$ cat config.mk
export PLATFORM = asap7
export DESIGN_NAME = i2c_master
export DESIGN_NICKNAME = d
export VERILOG_FILES = /design/src/rtl/i2c_master_pkg.sv /design/src/rtl/i2c_sync2.sv /design/src/rtl/i2c_master.sv
export SDC_FILE = /design/constraint.sdc
export NUM_CORES = 1
export LEC_CHECK = 0
export BUFFER_PORTS_ARGS = -buffer_cell BUFx2_ASAP7_75t_R
export CAP_MARGIN = 10
export CORE_MARGIN = 0.75
export CORE_UTILIZATION = 60
export CORNER = TC
export CTS_CLUSTER_SIZE = 25
export DETAILED_ROUTE_END_ITERATION = 10
export MAX_ROUTING_LAYER = M5
export PLACE_DENSITY = 0.83
export SYNTH_ARGS = -nofsm -noshare
export SYNTH_HDL_FRONTEND = slang
export SYNTH_HIERARCHICAL = 1
export SYNTH_MINIMUM_KEEP_SIZE = 0
export SYNTH_SLANG_ARGS = --single-unit
$ cat constraint.sdc
# times in ps, capacitances in fF
create_clock -name clk -period 540 [get_ports clk]
set_input_delay 54 -clock clk [delete_from_list [all_inputs] [get_ports clk]]
set_output_delay 54 -clock clk [all_outputs]
set_load 1 [all_outputs]
$ cat src/rtl/i2c_master_pkg.sv
// Shared definitions for the audio-codec I2C master: command encodings, FSM state
// constants and the helper that decides how SDA is driven at the start of a slot.
package i2c_master_pkg;

  localparam logic [1:0] I2C_OP_START = 2'd0;
  localparam logic [1:0] I2C_OP_STOP  = 2'd1;
  localparam logic [1:0] I2C_OP_WRITE = 2'd2;
  localparam logic [1:0] I2C_OP_READ  = 2'd3;

  localparam logic [2:0] ST_IDLE    = 3'd0;
  localparam logic [2:0] ST_START_S = 3'd1;
  localparam logic [2:0] ST_STOP_S  = 3'd2;
  localparam logic [2:0] ST_BITS    = 3'd3;
  localparam logic [2:0] ST_ACK     = 3'd4;
  localparam logic [2:0] ST_DONE    = 3'd5;

  // SDA pull-down applied in Q0 of a slot (1 = pull low, 0 = release).
  function automatic logic q0_sda_oe(input logic [2:0] st, input logic [1:0] op,
                                     input logic [7:0] wdata, input logic [2:0] bit_idx,
                                     input logic nack);
    logic oe;
    oe = 1'b0;
    case (st)
      ST_STOP_S: oe = 1'b1;
      ST_BITS:   oe = (op == I2C_OP_WRITE) && !wdata[bit_idx];
      ST_ACK:    oe = (op == I2C_OP_READ) && !nack;
      default:   oe = 1'b0;
    endcase
    return oe;
  endfunction

endpackage

$ cat src/rtl/i2c_sync2.sv
// Two-flop synchronizer for an asynchronous pad input; resets to the released
// (high) bus level.
module i2c_sync2 (
  input  logic clk,
  input  logic reset,
  input  logic d,
  output logic q
);

  logic meta;

  always_ff @(posedge clk) begin
    if (reset) begin
      meta <= 1'b1;
      q    <= 1'b1;
    end else begin
      meta <= d;
      q    <= meta;
    end
  end

endmodule

$ cat src/rtl/i2c_master.sv
// Byte-level I2C master (START / STOP / WRITE / READ) driving open-drain pads.
// Define I2C_CLK_STRETCH_EN to honour slave clock stretching during Q1 of each slot.
module i2c_master
  import i2c_master_pkg::*;
#(
  parameter int CLK_DIV = 125
) (
  input  logic       clk,
  input  logic       reset,
  input  logic       cmd_valid,
  output logic       cmd_ready,
  input  logic [1:0] cmd_op,
  input  logic [7:0] cmd_wdata,
  input  logic       cmd_nack,
  output logic       rsp_valid,
  output logic [7:0] rsp_rdata,
  output logic       rsp_nack,
  output logic       busy,
  output logic       scl_oe,
  output logic       sda_oe,
  input  logic       scl_di,
  input  logic       sda_di,
  output logic [2:0] dbg_state
);

  localparam int DW = $clog2(CLK_DIV);
  localparam logic [DW-1:0] DIV_LOAD = DW'(CLK_DIV - 1);

  logic [2:0]    state;
  logic [1:0]    q;
  logic [DW-1:0] div;
  logic          arm;
  logic [2:0]    bit_cnt;
  logic [1:0]    op_r;
  logic [7:0]    wdata_r;
  logic          nack_r;
  logic [7:0]    shreg;
  logic          ack_bit;
  logic          scl_s;
  logic          sda_s;
  logic          stretch_hold;

  i2c_sync2 u_scl_sync (.clk(clk), .reset(reset), .d(scl_di), .q(scl_s));
  i2c_sync2 u_sda_sync (.clk(clk), .reset(reset), .d(sda_di), .q(sda_s));

`ifdef I2C_CLK_STRETCH_EN
  assign stretch_hold = (q == 2'd1) && !scl_s;
`else
  logic unused_scl_s;
  assign unused_scl_s = scl_s;
  assign stretch_hold = 1'b0;
`endif

  // Handshake: a command transfers on a cycle where cmd_valid && cmd_ready; op,
  // wdata and nack are captured then. cmd_ready is high in IDLE and in the DONE
  // cycle (rsp_valid), so a new command may follow back-to-back.
  assign cmd_ready = (state == ST_IDLE) || (state == ST_DONE);
  assign busy      = !cmd_ready;
  assign rsp_valid = (state == ST_DONE);
  assign dbg_state = state;

  // The cycle after acceptance (arm) loads the divider and applies Q0 of the first slot.
  always_ff @(posedge clk) begin
    if (reset) begin
      state     <= ST_IDLE;
      q         <= '0;
      div       <= '0;
      arm       <= 1'b0;
      bit_cnt   <= '0;
      op_r      <= I2C_OP_START;
      wdata_r   <= '0;
      nack_r    <= 1'b0;
      shreg     <= '0;
      ack_bit   <= 1'b0;
      scl_oe    <= 1'b0;
      sda_oe    <= 1'b0;
      rsp_rdata <= '0;
      rsp_nack  <= 1'b0;
    end else begin
      case (state)
        ST_IDLE, ST_DONE: begin
          state <= ST_IDLE;
          if (cmd_valid) begin
            op_r    <= cmd_op;
            wdata_r <= cmd_wdata;
            nack_r  <= cmd_nack;
            arm     <= 1'b1;
            bit_cnt <= 3'd7;
            case (cmd_op)
              I2C_OP_START: state <= ST_START_S;
              I2C_OP_STOP:  state <= ST_STOP_S;
              default:      state <= ST_BITS;
            endcase
          end
        end
        ST_START_S, ST_STOP_S, ST_BITS, ST_ACK: begin
          if (arm) begin
            arm    <= 1'b0;
            div    <= DIV_LOAD;
            q      <= 2'd0;
            sda_oe <= q0_sda_oe(state, op_r, wdata_r, bit_cnt, nack_r);
          end else if (stretch_hold) begin
            div <= DIV_LOAD;
          end else if (div != '0) begin
            div <= div - DW'(1);
          end else begin
            div <= DIV_LOAD;
            q   <= q + 2'd1;
            case (q)
              2'd0: scl_oe <= 1'b0;
              2'd1: if (state == ST_START_S) sda_oe <= 1'b1;
              2'd2: begin
                if (state == ST_STOP_S) sda_oe <= 1'b0;
                else scl_oe <= 1'b1;
                if (state == ST_BITS) shreg <= {shreg[6:0], sda_s};
                if (state == ST_ACK) ack_bit <= sda_s;
              end
              default: begin
                // End of slot: move to the next slot and apply its Q0 on this edge.
                case (state)
                  ST_BITS: begin
                    if (bit_cnt == 3'd0) begin
                      state  <= ST_ACK;
                      sda_oe <= q0_sda_oe(ST_ACK, op_r, wdata_r, bit_cnt, nack_r);
                    end else begin
                      bit_cnt <= bit_cnt - 3'd1;
                      sda_oe  <= q0_sda_oe(ST_BITS, op_r, wdata_r, bit_cnt - 3'd1, nack_r);
                    end
                  end
                  ST_ACK: begin
                    state <= ST_DONE;
                    if (op_r == I2C_OP_READ) rsp_rdata <= shreg;
                    else rsp_nack <= ack_bit;
                  end
                  default: state <= ST_DONE;
                endcase
              end
            endcase
          end
        end
        default: state <= ST_IDLE;
      endcase
    end
  end

endmodule

==> metrics.cfg, run 1 <==
[critical_path]
slowest_delay_ps = 114
crit_required_ps = 599
end_kind = register
path_max_fanout = 14
crit_type = reg2reg
cp_cell_sequence = AND2x4 > XNOR2x2 > OA21x2 > OR5x1 > OA211x2
rrSetupSlack_ps = 207
critPathLaunchType = register
worstPathArrival_ps = 392
cp_slowest_cell = DFFHQNx1

[die]
die-area_um2 = 87.8
die_w_um = 9.37
die_h_um = 9.37
start_util_pct = 62.8
io_pins = 33
core_area_um2 = 59.2
core.rowCount = 28

[global_routing]
grt_max_degree = 37
grt_pass1_wl_um = 975
grt_usage_pct = 11.0
grt_remaining_overflow = 0
grt_pass1_vias = 2262

[sta]
period_share_pct = 61.7
tightest_slew_ps = 197
skew_ps = 6.11
max_freq_mhz = 3000
finalHoldViolCount = 0
timing.setup.tns_ps = 0
max-slew-margin-rel_pct = 38.6
rsz0062_at_grt = no
holdWs_ps = 14.9
maxSlewViolCount = 0
final-setup-viol-count = 0
fin_crit_ps = 333

[run_status]
status = finished clean

[routing]
dr.pass1.iters = 4
remaining_drc_errors = 0
vias_per_cell = 6.65
totalWireLength_um = 572
post_drt_wl_per_cell_um = 1.58
first_iter_violations = 66
drtAntennaViolNets = 0
num_vias = 2401

[cts]
cts_tree = done
cts_resized = 0
cts_setup_buffers = 0
cts-buffers-inserted = 5
clk_pin_slew_worst_paths_ps = 46
clockBufferDepth = 2
cts_root_buffer = BUFx2
cts_hold_buf = 0
cts_sinks = 49
h-tree-depth = 2
clkLatencyLatePin_ps = 58

[synth]
yosysWarnings = 33
async_reset_ff_share_pct = 0
postSynthCellCount = 284
yosysSeqAreaShare_pct = 38.5
postSynthAreaPerCell_um2 = 0.131
ys_types = 39
synth-main-ff-cell = DFFHQNx1
syn-num-nets = 300
synth_area_um2 = 37.2
ys_ff_latch = 49

[layout]
final_net_count = 320
antenna_cells = 0
layout_commonest_cell = DFFHQNx1
area_growth_pct = 7.10
final_area_um2 = 39.8
drive_gt1_share_pct = 39.0
layout_common_cells = DFFHQNx1, OA211x2, INVx1, BUFx2, NAND2x1
finalNonFillerCells = 361

[place]
dp_cells = 353
finalWeightedCongestion = 0.586
place_area_um2 = 39.2
place_hpwl_um = 418
io_buffer_count = 31

[run]
drv_cap = 0

[pwr]
p_leak_nw = 34.3
ir_worst_vdd_mv = 3.23
powerDensity_nw_per_um2 = 12500

[hold_path]
hp-class = in2reg

critical path: cells and delay by family, from the launching register on:
family          cells  cell delay [ps]
xor+xnor            1               57
simple gates        2               88
flops               1              114
compound gates      2               73
per-stage QoR:
step	setup WS, ps	util [%]	total power, mW
2_1_floorplan	264	-	0.438
3_3_place_gp	215	66.2	0.451
3_5_place_dp	213	66.2	0.454
4_1_cts	211	67.2	0.499
5_1_grt	199	67.2	0.518
6_report	207	67.2	0.499
layer usage:
metal	wire length [um]	share of wire [%]	GRT usage, %
M2	237	41	18.9
M3	288	50	17.1
M6	0	0	-
M5	18	3.1	2.85
M4	28	4.9	2.25
M7	0	0	-
final cells by class:
cell class / count / area (um2)
Multi-Input combinational cell: 175 / 19.0
Inverter: 42 / 2.04
Timing Repair Buffer: 31 / 2.26
Fill cell: 326 / 19.4
Clock inverter: 2 / 0.175
Tap cell: 56 / 1.63
Clock buffer: 6 / 0.437
Sequential cell: 49 / 14.3
power breakdown:
part / total (mW) / switching (mW) / internal [mW]
logic: 0.261 / 0.128 / 0.133
registers: 0.189 / 0.0370 / 0.152
clock network: 0.0487 / 0.0354 / 0.0133
logic make-up (layout without fill, tap and decap cells):
group | Yosys count | count (layout) | share of synthesized area, %
AOI/OAI and AO/OA | 77 | 77 | 24.3
xor gates and xnor gates | 8 | 8 | 3.45
buffers and inverters | 60 | 81 | 10.5
DFF | 49 | 49 | 38.5
and+or+nand+nor | 90 | 90 | 23.3
cells in the mapped netlist (all sizes together) (3+ instances only):
cell type,count,share of area [%]
OA211,44,14
AND4,6,1.7
INV,42,5.5
OR5,4,1.3
OR4,3,0.86
AND3,10,2.4
XNOR2,6,2.6
DFFHQN,49,38
AO21,8,1.9
AOI21,6,1.9
NAND2,37,8.9
NOR2,9,2.1
OA21,5,1.4
AND2,5,1.5
OAI21,7,2.2
OR3,8,1.9
OR2,7,1.9
BUF,18,5.0
registers in the layout, indices dropped and copies added (netlist names), 2 cells and up:
register	count
bit_cnt	3
dbg_state	3
div	7
op_r	2
q	2
rsp_rdata	8
shreg	8
wdata_r	8
final timing paths:
kind         cells after the start                       start                    endpoint
max reg2reg                      5   dbg_state[1]$_SDFFE_PP0P_     bit_cnt[2]$_SDFFE_PP0P_
max                              5   dbg_state[1]$_SDFFE_PP0P_     bit_cnt[2]$_SDFFE_PP0P_
min                              2                      sda_di  u_sda_sync/meta$_SDFF_PP1_
min reg2reg                      1  u_sda_sync/meta$_SDFF_PP1_     u_sda_sync/q$_SDFF_PP1_
No activity file was read; power rests on OpenSTA's default activity.
==> run 2: changes to the inputs <==
--- a/config.mk
+++ b/config.mk
@@ -8,12 +8,12 @@
 export BUFFER_PORTS_ARGS = -buffer_cell BUFx2_ASAP7_75t_R
 export CAP_MARGIN = 10
 export CORE_MARGIN = 0.75
-export CORE_UTILIZATION = 60
+export CORE_UTILIZATION = 53
 export CORNER = TC
 export CTS_CLUSTER_SIZE = 25
 export DETAILED_ROUTE_END_ITERATION = 10
 export MAX_ROUTING_LAYER = M5
-export PLACE_DENSITY = 0.83
+export PLACE_DENSITY = 0.78
 export SYNTH_ARGS = -nofsm -noshare
 export SYNTH_HDL_FRONTEND = slang
 export SYNTH_HIERARCHICAL = 1
==> constraint.sdc (replaced) <==
# times in ps, capacitances in fF
create_clock -name clk -period 295 [get_ports clk]
set_input_delay 29.5 -clock clk [delete_from_list [all_inputs] [get_ports clk]]
set_output_delay 29.5 -clock clk [all_outputs]
set_load 1 [all_outputs]
==> metrics.cfg, run 2 (same netlist as run 1, synthesis figures left out) <==
[run_status]
status = finished clean

[global_routing]
grt_remaining_overflow = 0
m2_usage_pct = 17.6
grt_usage_pct = 10.1
grtUsagem3_pct = 16.2
busiest_layer = M2
grtUsagem4_pct = 1.90
grt_pass1_wl_mm = 1.03
grt_max_degree = 25
grt_pass1_vias = 2443

[critical_path]
worstPathArrival_ps = 328
worst-r2r-cell-count = 7
path_buf_inv = 1
cp.depth = 7
cp_slowest_cell = DFFHQNx1
slowest_delay_ps = 65
end_kind = register
crit_required_ps = 340
crit_family = simple AND/OR/NAND/NOR gates
path_max_fanout = 12
critPathLaunchType = register
cp_cell_sequence = BUFx6f > AND2x4 > XNOR2x2 > NAND2x1 > OR3x1 > OAI21x1 > OA211x2
crit_type = reg2reg

[sta]
max_freq_mhz = 3530
finalHoldViolCount = 0
maxSlewViolCount = 0
max-slew-margin-rel_pct = 77.0
fin_crit_ps = 284
rsz0062_at_grt = no
final-setup-viol-count = 0
tightest_slew_ps = 73.7
holdWs_ps = 10.2
timing.setup.tns_ps = 0
skew_ps = 6.07
period_share_pct = 96.2

[place]
finalWeightedCongestion = 0.613
place_hpwl_um = 437
io_buffer_count = 31

[routing]
remaining_drc_errors = 0
first_iter_violations = 45
vias_per_cell = 6.59
post_drt_wl_per_cell_um = 1.51
totalWireLength_um = 598
dr.pass1.iters = 3
num_vias = 2608
drtAntennaViolNets = 0

[pwr]
powerDensity_nw_per_um2 = 22800
p_leak_nw = 38.6
ir_worst_vdd_mv = 5.20

[cts]
clockBufferDepth = 2
cts_tree = done
cts_resized = 0
cts_root_buffer = BUFx2
clkLatencyLatePin_ps = 57
h-tree-depth = 2
cts-buffers-inserted = 5
cts_sinks = 49
clk_pin_slew_worst_paths_ps = 44

[layout]
drive_gt1_share_pct = 44.6
area_growth_pct = 15.1
antenna_cells = 0
layout_common_cells = DFFHQNx1, BUFx2, OA211x2
fin_util_pct = 63.5
final_net_count = 352
top_regs = rsp_rdata (8), shreg (8), wdata_r (8)

[die]
die_w_um = 9.87
die_h_um = 9.87
core.rowCount = 30
io_pins = 33
start_util_pct = 55.2
die-area_um2 = 97.5
core_area_um2 = 67.4

[run]
drv_cap = 0

[hold_path]
worstHoldPathCells = 3
hp-class = in2reg

==> run 2: cell count changes in the layout (fill, tap and decap cells not counted), sizes merged <==
cell	delta
BUF	+32
INV	-1
==> run 2: worst register-to-register path, stage delays in order, from the launching register on <==
cell and delay [ps]:
DFFHQNx1 65, BUFx6f 25, AND2x4 21, XNOR2x2 47, NAND2x1 25, OR3x1 45
OAI21x1 18, OA211x2 28
==> run 2: where the power goes <==
group | switching [mW] | internal, mW
Combinational | 0.276 | 0.288
Clock | 0.0612 | 0.0331
Sequential | 0.0393 | 0.277
Total | 0.377 | 0.599
==> run 2: final timing paths <==
path	slack (ps)	to	startpoint
worst min register to register	44	u_sda_sync/q$_SDFF_PP1_	u_sda_sync/meta$_SDFF_PP1_
worst min-delay path	10	u_sda_sync/meta$_SDFF_PP1_	sda_di
worst max register to register	11	scl_oe$_SDFFE_PP0P_	dbg_state[0]$_SDFFE_PP0P_
worst max-delay path	11	scl_oe$_SDFFE_PP0P_	dbg_state[0]$_SDFFE_PP0P_
==> run 2: layout make-up <==
| cell class | count | area (um2) |
|---|---|---|
| fill | 370 | 24.6 |
| multi-input combinational | 175 | 19.0 |
| sequential | 49 | 14.3 |
| timing repair buffer | 63 | 5.10 |
| inverter | 42 | 2.04 |
| tap | 60 | 1.75 |
| clock buffer | 6 | 0.569 |
| clock inverter | 1 | 0.0729 |
==> run 2: layer usage <==
| layer | routed length [um] | part of all wire, % |
|---|---|---|
| M4 | 31 | 5.2 |
| M2 | 252 | 42 |
| M5 | 15 | 2.5 |
| M7 | 0 | 0 |
| M3 | 299 | 50 |
| M6 | 0 | 0 |
==> run 2: repair_timing <==
action                                  in CTS  in global routing
hold buffers                                12                  1
setup buffers                                0                  2
endpoints found under the setup margin       0                  1
endpoints found under the hold margin       11                  1
==> run 2: metrics by stage <==
step | total power [mW] | instance area, um2 | instances | setup WS (ps)
after global placement | 0.872 | 41.0 | 374 | 18.9
after global routing | 1.01 | 42.8 | 396 | 2.81
after detailed placement | 0.879 | 41.0 | 374 | 16.3
after floorplan | 0.802 | 37.1 | 284 | 19.5
final | 0.976 | 42.8 | 396 | 11.3
after CTS | 0.970 | 42.5 | 393 | 9.33
==> run 3: changes to the inputs <==
--- a/config.mk
+++ b/config.mk
@@ -12,6 +12,7 @@
 export CORNER = TC
 export CTS_CLUSTER_SIZE = 25
 export DETAILED_ROUTE_END_ITERATION = 10
+export GPL_TIMING_DRIVEN = 0
 export MAX_ROUTING_LAYER = M5
 export PLACE_DENSITY = 0.78
 export SYNTH_ARGS = -nofsm -noshare
==> metrics.cfg, run 3 (same netlist as run 1, synthesis figures left out) <==
[critical_path]
end_kind = register
slowest_delay_ps = 69
worst-r2r-cell-count = 7
crit_required_ps = 337
crit_family = flip-flops
crit_type = reg2reg
path_buf_inv = 2
worstPathArrival_ps = 330
cp.depth = 7
cp_slowest_cell = DFFHQNx1
critPathLaunchType = register
path_max_fanout = 10
cp_cell_sequence = BUFx12f > AND2x4 > XNOR2x2 > BUFx4f > AND3x1 > OA211x2 > AOI221x1

[die]
die_h_um = 9.87
core.rowCount = 30
start_util_pct = 55.2
die-area_um2 = 97.5
io_pins = 33
die_w_um = 9.87
core_area_um2 = 67.4

[cts]
cts_tree = done
cts-buffers-inserted = 5
cts_sinks = 49
cts_root_buffer = BUFx2
clockBufferDepth = 2
clk_pin_slew_worst_paths_ps = 51
h-tree-depth = 2
clkLatencyLatePin_ps = 60

[place]
io_buffer_count = 31
finalWeightedCongestion = 0.590
place_area_um2 = 41.2
place_hpwl_um = 455
dp_slack_ps = 4.81

[global_routing]
grt_usage_pct = 10.7
grt_remaining_overflow = 0
grt_pass1_vias = 2470
grt_max_degree = 18
grt_pass1_wl_mm = 1.07

[sta]
setup_slack_ps = 7.72
finalHoldViolCount = 0
period_share_pct = 97.4
timing.setup.tns_ps = 0
fin_crit_ps = 287
final-setup-viol-count = 0
skew_ps = 6.74
tightest_slew_ps = 85.4
rsz0062_at_grt = no
max-slew-margin-rel_pct = 73.3
maxSlewViolCount = 0
max_freq_mhz = 3480

[routing]
wl_m4_um = 28
num_vias = 2575
totalWireLength_um = 616
first_iter_violations = 53
wl_m2_um = 269
m3_length_um = 301
remaining_drc_errors = 0
dr.pass1.iters = 2
post_drt_wl_per_cell_um = 1.54
vias_per_cell = 6.44
drtAntennaViolNets = 0

[run_status]
status = finished clean

[pwr]
p_leak_nw = 39.3
powerDensity_nw_per_um2 = 22400
ir_worst_vdd_mv = 5.49

[run]
drv_cap = 0

[hold_path]
hp-class = in2reg
worstHoldPathCells = 3

[layout]
layout_commonest_cell = BUFx2
final_area_um2 = 43.4
area_growth_pct = 16.9
antenna_cells = 0
drive_gt1_share_pct = 46.2
top_regs = rsp_rdata (8), shreg (8), wdata_r (8)
final_net_count = 355
layout_common_cells = BUFx2, DFFHQNx1, OA211x2

[run 3: changes by cell type in the layout (fill, tap and decap cells not counted)]
cell	delta
INVx2	+1
BUFx12f	+1
INVx1	-1
BUFx4f	+3
BUFx2	+10
NAND2x1	-1
BUFx10	-1
BUFx3	-10
DFFHQNx2	+1
CKINVDCx5p33	+1
BUFx6f	-1
INVx6	+1
DFFHQNx1	-1
NAND2x2	+1
[run 3: timing repair]
item	in CTS	in global routing
setup buffers	1	1
setup endpoints to repair	2	3
hold endpoints to repair	14	0
gates cloned	0	0
gates resized for setup	1	3
hold buffers	15	0
[run 3: path summary, 6_finish.rpt]
check                              from                          to  slack (ps)
max           dbg_state[1]$_SDFFE_PP0P_         sda_oe$_SDFFE_PP0P_           8
min                              sda_di  u_sda_sync/meta$_SDFF_PP1_           7
max reg2reg   dbg_state[1]$_SDFFE_PP0P_         sda_oe$_SDFFE_PP0P_           8
min reg2reg  u_sda_sync/meta$_SDFF_PP1_     u_sda_sync/q$_SDFF_PP1_          48
[run 3: layout make-up]
type / count / area, um2
Clock buffer: 5 / 0.365
Sequential cell: 49 / 14.3
Fill cell: 365 / 23.9
Clock inverter: 3 / 0.510
Tap cell: 60 / 1.75
Inverter: 42 / 2.06
Multi-Input combinational cell: 175 / 19.0
Buffer: 18 / 1.90
Timing Repair Buffer: 48 / 3.53
[run 3: worst min-delay path: stages]
cell,delay [ps]
BUFx2,15
BUFx2,18
OR2x6,24
[run 3: stage by stage]
step	hold slack (ps)	util (%)	cells	power, mW
5_1_grt	1.21	64.5	400	1.01
2_1_floorplan	29.4	-	284	0.802
4_1_cts	4.93	64.2	399	0.963
6_report	6.78	64.5	400	0.974
3_5_place_dp	50.6	61.1	375	0.869
3_3_place_gp	50.1	61.1	375	0.865
[run 3: layer usage]
metal  up-vias  global-route usage (%)  share of wire (%)
M7           -                       -                  0
M6           0                       -                  0
M5           0                    2.20                2.6
M4          22                    1.99                4.5
M3          91                    16.5                 49
M2        1378                    19.1                 44
M1        1084                       -                  -
[run 3: power breakdown]
group	leakage (nW)	switching (mW)	internal, mW
sequential	11.0	0.0354	0.278
clock	0.713	0.0712	0.0243
combinational	27.7	0.283	0.283
total	39.3	0.389	0.585
